File: src/rtl/ft_recovery_ctrl.sv
// ---------------------------------------------------------------------------
// ft_recovery_ctrl
//   Rollback controller for a dual-modular-redundant lockstep core pair. It
//   sits behind the write-back comparator and keeps a checkpoint copy of the
//   architectural register file and PC, updated only by commits on which both
//   cores agree. On a mismatch it stalls both cores, rewrites every register
//   in both cores from the checkpoint, restores the PC and resumes. After
//   MAX_RETRY consecutive recoveries without a clean commit in between it
//   latches a sticky fatal halt that only reset clears.
//
// Ports
//   clk_i, rst_i       clock (rising edge), asynchronous active-high reset
//   valid_instr_i      comparator inputs describe a retiring instruction
//   error_i            comparator mismatch, qualified by valid_instr_i
//   we_i/addr_i/data_i agreed register write-back of the retiring instruction
//   pc_i               PC of the instruction after the retiring one
//   halt_ack_i         both cores are stalled
//   halt_o             stall request to both cores
//   rec_we_o/rec_addr_o/rec_data_o  recovery register write port
//   rec_pc_valid_o     one-cycle strobe: load rec_pc_o into both PCs
//   rec_pc_o           restored PC
//   fatal_o            sticky unrecoverable-fault flag
//   err_count_o        total mismatches seen, saturating at 255
//   dbg_state          current FSM state, for observation only
//
// Handshake: halt_o is a level request; the controller waits in HALT for
// halt_ack_i to be sampled high once, after which the copy sequence runs to
// completion regardless of halt_ack_i.
// ---------------------------------------------------------------------------
module ft_recovery_ctrl #(
    parameter int                    ADDR_WIDTH = 5,
    parameter int                    DATA_WIDTH = 32,
    parameter int                    MAX_RETRY  = 3,
    parameter logic [DATA_WIDTH-1:0] BOOT_ADDR  = DATA_WIDTH'(32'h0000_0080)
) (
    input  logic                  clk_i,
    input  logic                  rst_i,
    input  logic                  valid_instr_i,
    input  logic                  error_i,
    input  logic                  we_i,
    input  logic [ADDR_WIDTH-1:0] addr_i,
    input  logic [DATA_WIDTH-1:0] data_i,
    input  logic [DATA_WIDTH-1:0] pc_i,
    input  logic                  halt_ack_i,
    output logic                  halt_o,
    output logic                  rec_we_o,
    output logic [ADDR_WIDTH-1:0] rec_addr_o,
    output logic [DATA_WIDTH-1:0] rec_data_o,
    output logic                  rec_pc_valid_o,
    output logic [DATA_WIDTH-1:0] rec_pc_o,
    output logic                  fatal_o,
    output logic [7:0]            err_count_o,
    output logic [2:0]            dbg_state
);

    localparam int NUM_REGS = 2 ** ADDR_WIDTH;
    localparam int RW       = $clog2(MAX_RETRY + 1);

    localparam logic [RW-1:0]         RETRY_LIMIT = RW'(MAX_RETRY);
    localparam logic [ADDR_WIDTH-1:0] LAST_IDX    = {ADDR_WIDTH{1'b1}};

    localparam logic [2:0] S_RUN        = 3'd0;
    localparam logic [2:0] S_HALT       = 3'd1;
    localparam logic [2:0] S_COPY       = 3'd2;
    localparam logic [2:0] S_PC_RESTORE = 3'd3;
    localparam logic [2:0] S_FATAL      = 3'd4;

    logic [2:0]            state;
    logic [DATA_WIDTH-1:0] shadow [NUM_REGS];
    logic [DATA_WIDTH-1:0] shadow_pc;
    logic [RW-1:0]         retry_cnt;
    logic [RW-1:0]         retry_next;
    logic [ADDR_WIDTH-1:0] next_idx;

    assign retry_next = retry_cnt + RW'(1);
    // rec_addr_o doubles as the copy index, so the address on the port is
    // always the register whose data is presented alongside it.
    assign next_idx   = rec_addr_o + ADDR_WIDTH'(1);
    assign dbg_state  = state;

    always_ff @(posedge clk_i or posedge rst_i) begin
        if (rst_i) begin
            state          <= S_RUN;
            halt_o         <= 1'b0;
            rec_we_o       <= 1'b0;
            rec_addr_o     <= '0;
            rec_data_o     <= '0;
            rec_pc_valid_o <= 1'b0;
            rec_pc_o       <= '0;
            fatal_o        <= 1'b0;
            err_count_o    <= 8'd0;
            retry_cnt      <= '0;
            shadow_pc      <= BOOT_ADDR;
            for (int i = 0; i < NUM_REGS; i++) begin
                shadow[i] <= '0;
            end
        end else begin
            case (state)
                S_RUN: begin
                    if (valid_instr_i) begin
                        if (!error_i) begin
                            // x0 is never written, so shadow[0] stays 0.
                            if (we_i && (addr_i != '0)) begin
                                shadow[addr_i] <= data_i;
                            end
                            shadow_pc <= pc_i;
                            retry_cnt <= '0;
                        end else begin
                            if (err_count_o != 8'hFF) begin
                                err_count_o <= err_count_o + 8'd1;
                            end
                            retry_cnt <= retry_next;
                            halt_o    <= 1'b1;
                            if (retry_next == RETRY_LIMIT) begin
                                state   <= S_FATAL;
                                fatal_o <= 1'b1;
                            end else begin
                                state <= S_HALT;
                            end
                        end
                    end
                end
                S_HALT: begin
                    if (halt_ack_i) begin
                        state      <= S_COPY;
                        rec_we_o   <= 1'b1;
                        rec_addr_o <= '0;
                        rec_data_o <= '0;
                    end
                end
                S_COPY: begin
                    if (rec_addr_o == LAST_IDX) begin
                        state          <= S_PC_RESTORE;
                        rec_we_o       <= 1'b0;
                        rec_addr_o     <= '0;
                        rec_data_o     <= '0;
                        rec_pc_valid_o <= 1'b1;
                        rec_pc_o       <= shadow_pc;
                    end else begin
                        rec_addr_o <= next_idx;
                        rec_data_o <= shadow[next_idx];
                    end
                end
                S_PC_RESTORE: begin
                    state          <= S_RUN;
                    rec_pc_valid_o <= 1'b0;
                    rec_pc_o       <= '0;
                    halt_o         <= 1'b0;
                end
                S_FATAL: begin
                    halt_o  <= 1'b1;
                    fatal_o <= 1'b1;
                end
                default: begin
                    // Unreachable encoding: park safely in the fatal halt.
                    state   <= S_FATAL;
                    halt_o  <= 1'b1;
                    fatal_o <= 1'b1;
                end
            endcase
        end
    end

endmodule
File: config.mk
export PLATFORM = ihp-sg13g2
export DESIGN_NAME = ft_recovery_ctrl
export DESIGN_NICKNAME = d
export VERILOG_FILES = /design/src/rtl/ft_recovery_ctrl.sv
export SDC_FILE = /design/constraint.sdc
export NUM_CORES = 2
export LEC_CHECK = 0
export BUFFER_PORTS_ARGS = -buffer_cell sg13g2_buf_2
export CORE_AREA = 18 18 518 571
export DETAILED_ROUTE_END_ITERATION = 8
export DIE_AREA = 0 0 536 589
export PLACE_DENSITY = 0.62
export SLEW_MARGIN = 10
export SYNTH_ARGS = -nofsm -noshare
export SYNTH_HDL_FRONTEND = slang
export SYNTH_SLANG_ARGS = --single-unit
export TNS_END_PERCENT = 10
File: constraint.sdc
create_clock -name clk_i -period 40.3 [get_ports clk_i]
set_clock_uncertainty 0.1 [all_clocks]
set_input_delay 4.03 -clock clk_i [delete_from_list [all_inputs] [get_ports clk_i]]
set_output_delay 4.03 -clock clk_i [all_outputs]
set_load 0.01 [all_outputs]
==> reports/qor.txt <==
Outcome: finished with violations
Failing checks: fanout limit
#FFs+latches synth: 1110
Cell variety after synth: 35
Final #Nets: 4104
Clk pin slew, worst setup/hold paths: 20 ps
Top Ports: 159
Vias in the first global route: 32600
Initial antenna violation count: 0
Critical path class: in2async
Initial DRC count: 1208
Tapcell count: 0
Number of port buffers: 158
Placeable Area: 276000 µm²
Area Overhead vs Synth: 8.01%
Seq/Total Area, Yosys: 0.569
First-pass GRT wire length: 277000 µm
Die area: 316000 µm²
Fillcell total: 16100
Overflow after GRT: 0
Area contributors post-synth: dfrbpq_1, mux2_1, mux4_1, buf_16, buf_1
Worst hold slack: 183 ps
DRC: 0
Post_cts resized: 0
Setup Viol. Count Final: 0
Clock sink count: 1110
Post-CTS setup buffers: 0
All-Layer GR Usage: 0.0769
Post-DRT Antenna Nets: 0
Pin count of the biggest net entering global routing: 17
Most numerous cell in the Yosys netlist: dfrbpq_1
Routed vias: 29500
Unrepaired setup endpoints after global routing: false
Avg Vias per Cell: 7.31
DR WL/cell: 47.5 µm
Post-Synthesis Cells: 3492
Routability cong.: 0.472
Root buffer cell: buf_16
Commonest cells in the netlist: dfrbpq_1, mux2_1, mux4_1
DR pass1 iterations: 4
HP Class: reg2reg
YS warnings: 1
Slew @ Worst Pin: 820 ps
Crit path from: rst_i
Cell Area, Synth: 95600 µm²
Ant diodes: 0
Power, Total: 2.60 mW
HPWL after detailed placement: 141000 µm
Mapped Nets: 3567
Pins over their fanout limit: 1
Rows: 146
CP arrival: 6720 ps
Max transition margin: 0.673
Syn_area_per_cell: 27.4 µm²
Most used flip-flop cell after synthesis: dfrbpq_1
CTS buffer count: 188
# hold bufs at CTS: 0
Die X: 536 µm
Area leader, netlist: dfrbpq_1
Worst skew pair latency: 420 ps
R2r startpoint: rec_addr_o[0]
Pwr dens: 25.2 nW/µm²
Worst hold start: rec_data_o[4]
CTS H-tree lvls: 5
Metal3 WL: 96900 µm
Max-cap viol count: 0
Crit end category: asynchronous set/reset pin
Final WL: 192000 µm
Max-slew violation count: 0
CTS max path bufs: 4
WP data required: 40430 ps
Leak: 11600 nW
Crit path max fanout: 8
VDD IR max: 0.000340 V
Die H: 589 µm
Top-area cell type share of the netlist area: 0.569
Share of post-route cells with drive strength above 1: 0.0978
Crit path launch type: primary input
Fmax: 152 MHz
Final hold violations: 0
CTS tree: done
Metal4 routed WL: 1800 µm
Starting Density: 0.347
Fin crit share: 0.163
Setup Total Neg Slack: 0 ps
Final critical-path required period: 6590 ps
Wire length on Metal2: 93000 µm
==> critical path, stage by stage <==
cell and delay (ps):
buf_2 70, inv_1 110, buf_1 210, buf_1 200
buf_1 250, buf_1 230, buf_1 220, buf_1 220
buf_1 210, buf_1 230, buf_1 240, buf_1 240
buf_1 240
==> final timing paths <==
kind | end | slack (ps) | cells past startpoint
worst max register to register | rec_data_o[26] | 36010 | 9
min in group asynchronous | shadow[372] | 4050 | 3
worst max-delay path | rec_pc_o[27] | 33710 | 13
max in group clk_i | shadow[562] | 33870 | 9
worst min register to register | rec_data_o[4] | 180 | 2
worst min-delay path | rec_data_o[4] | 180 | 2
==> sequential cells by signal (all words and copies together) (netlist names) <==
register	flops
err_count_o	8
retry_cnt	2
rec_addr_o	5
rec_data_o	32
shadow	992
shadow_pc	32
halt_o	1
rec_pc_o	32
fatal_o	1
rec_we_o	1
dbg_state	3
rec_pc_valid_o	1
==> final cells by class <==
type | count | area, µm² | area share
inverter | 46 | 252 | 0.00244
timing repair buffer | 756 | 5770 | 0.0559
clock inverter | 1 | 7.26 | 0.0000703
multi-input combinational | 1927 | 33800 | 0.327
clock buffer | 199 | 9030 | 0.0874
sequential | 1110 | 54400 | 0.527
==> per-layer routing <==
layer	global-route usage	share of wire
Metal5	0	0.000026
Metal4	0.000418	0.0094
Metal2	0.169	0.49
Metal3	0.140	0.51
==> layout by cell type (no fill, tap or decap), types with 11 or more instances in the layout <==
cell type  instances
mux2_1          1034
nand2_2           12
buf_1            598
a21oi_1           38
a221oi_1          11
mux4_1           243
nand2_1          188
and2_1            11
buf_16           199
nor2b_1           46
o21ai_1           86
nor2_2            17
dfrbpq_1        1110
a22oi_1           34
buf_2            158
nand3_1           97
inv_1             45
nor2_1            60
==> stage by stage <==
step,instance area (µm²),std cells,setup slack (ps),utilization
after global routing,103000,4039,33540,0.374
after detailed placement,94200,3839,33250,0.342
after CTS,103000,4039,33780,0.374
final,103000,4039,33710,0.374
after floorplan,95600,3492,17380,-
after global placement,94200,3839,33310,0.342
==> kinds of logic after synthesis <==
logic type / synth area share
AOI/OAI and AO/OA: 0.0179
DFF: 0.569
and+or+nand+nor: 0.0410
xor gates and xnor gates: 0.00152
buffers and inverters: 0.0774
muxes: 0.293
==> power by group <==
part / internal, mW / switching [mW] / total [mW]
clock network: 0.718 / 0.350 / 1.08
registers: 1.49 / 0 / 1.49
logic: 0.00648 / 0.0265 / 0.0334
total: 2.21 / 0.376 / 2.60
(Power assumes the default switching activity.)
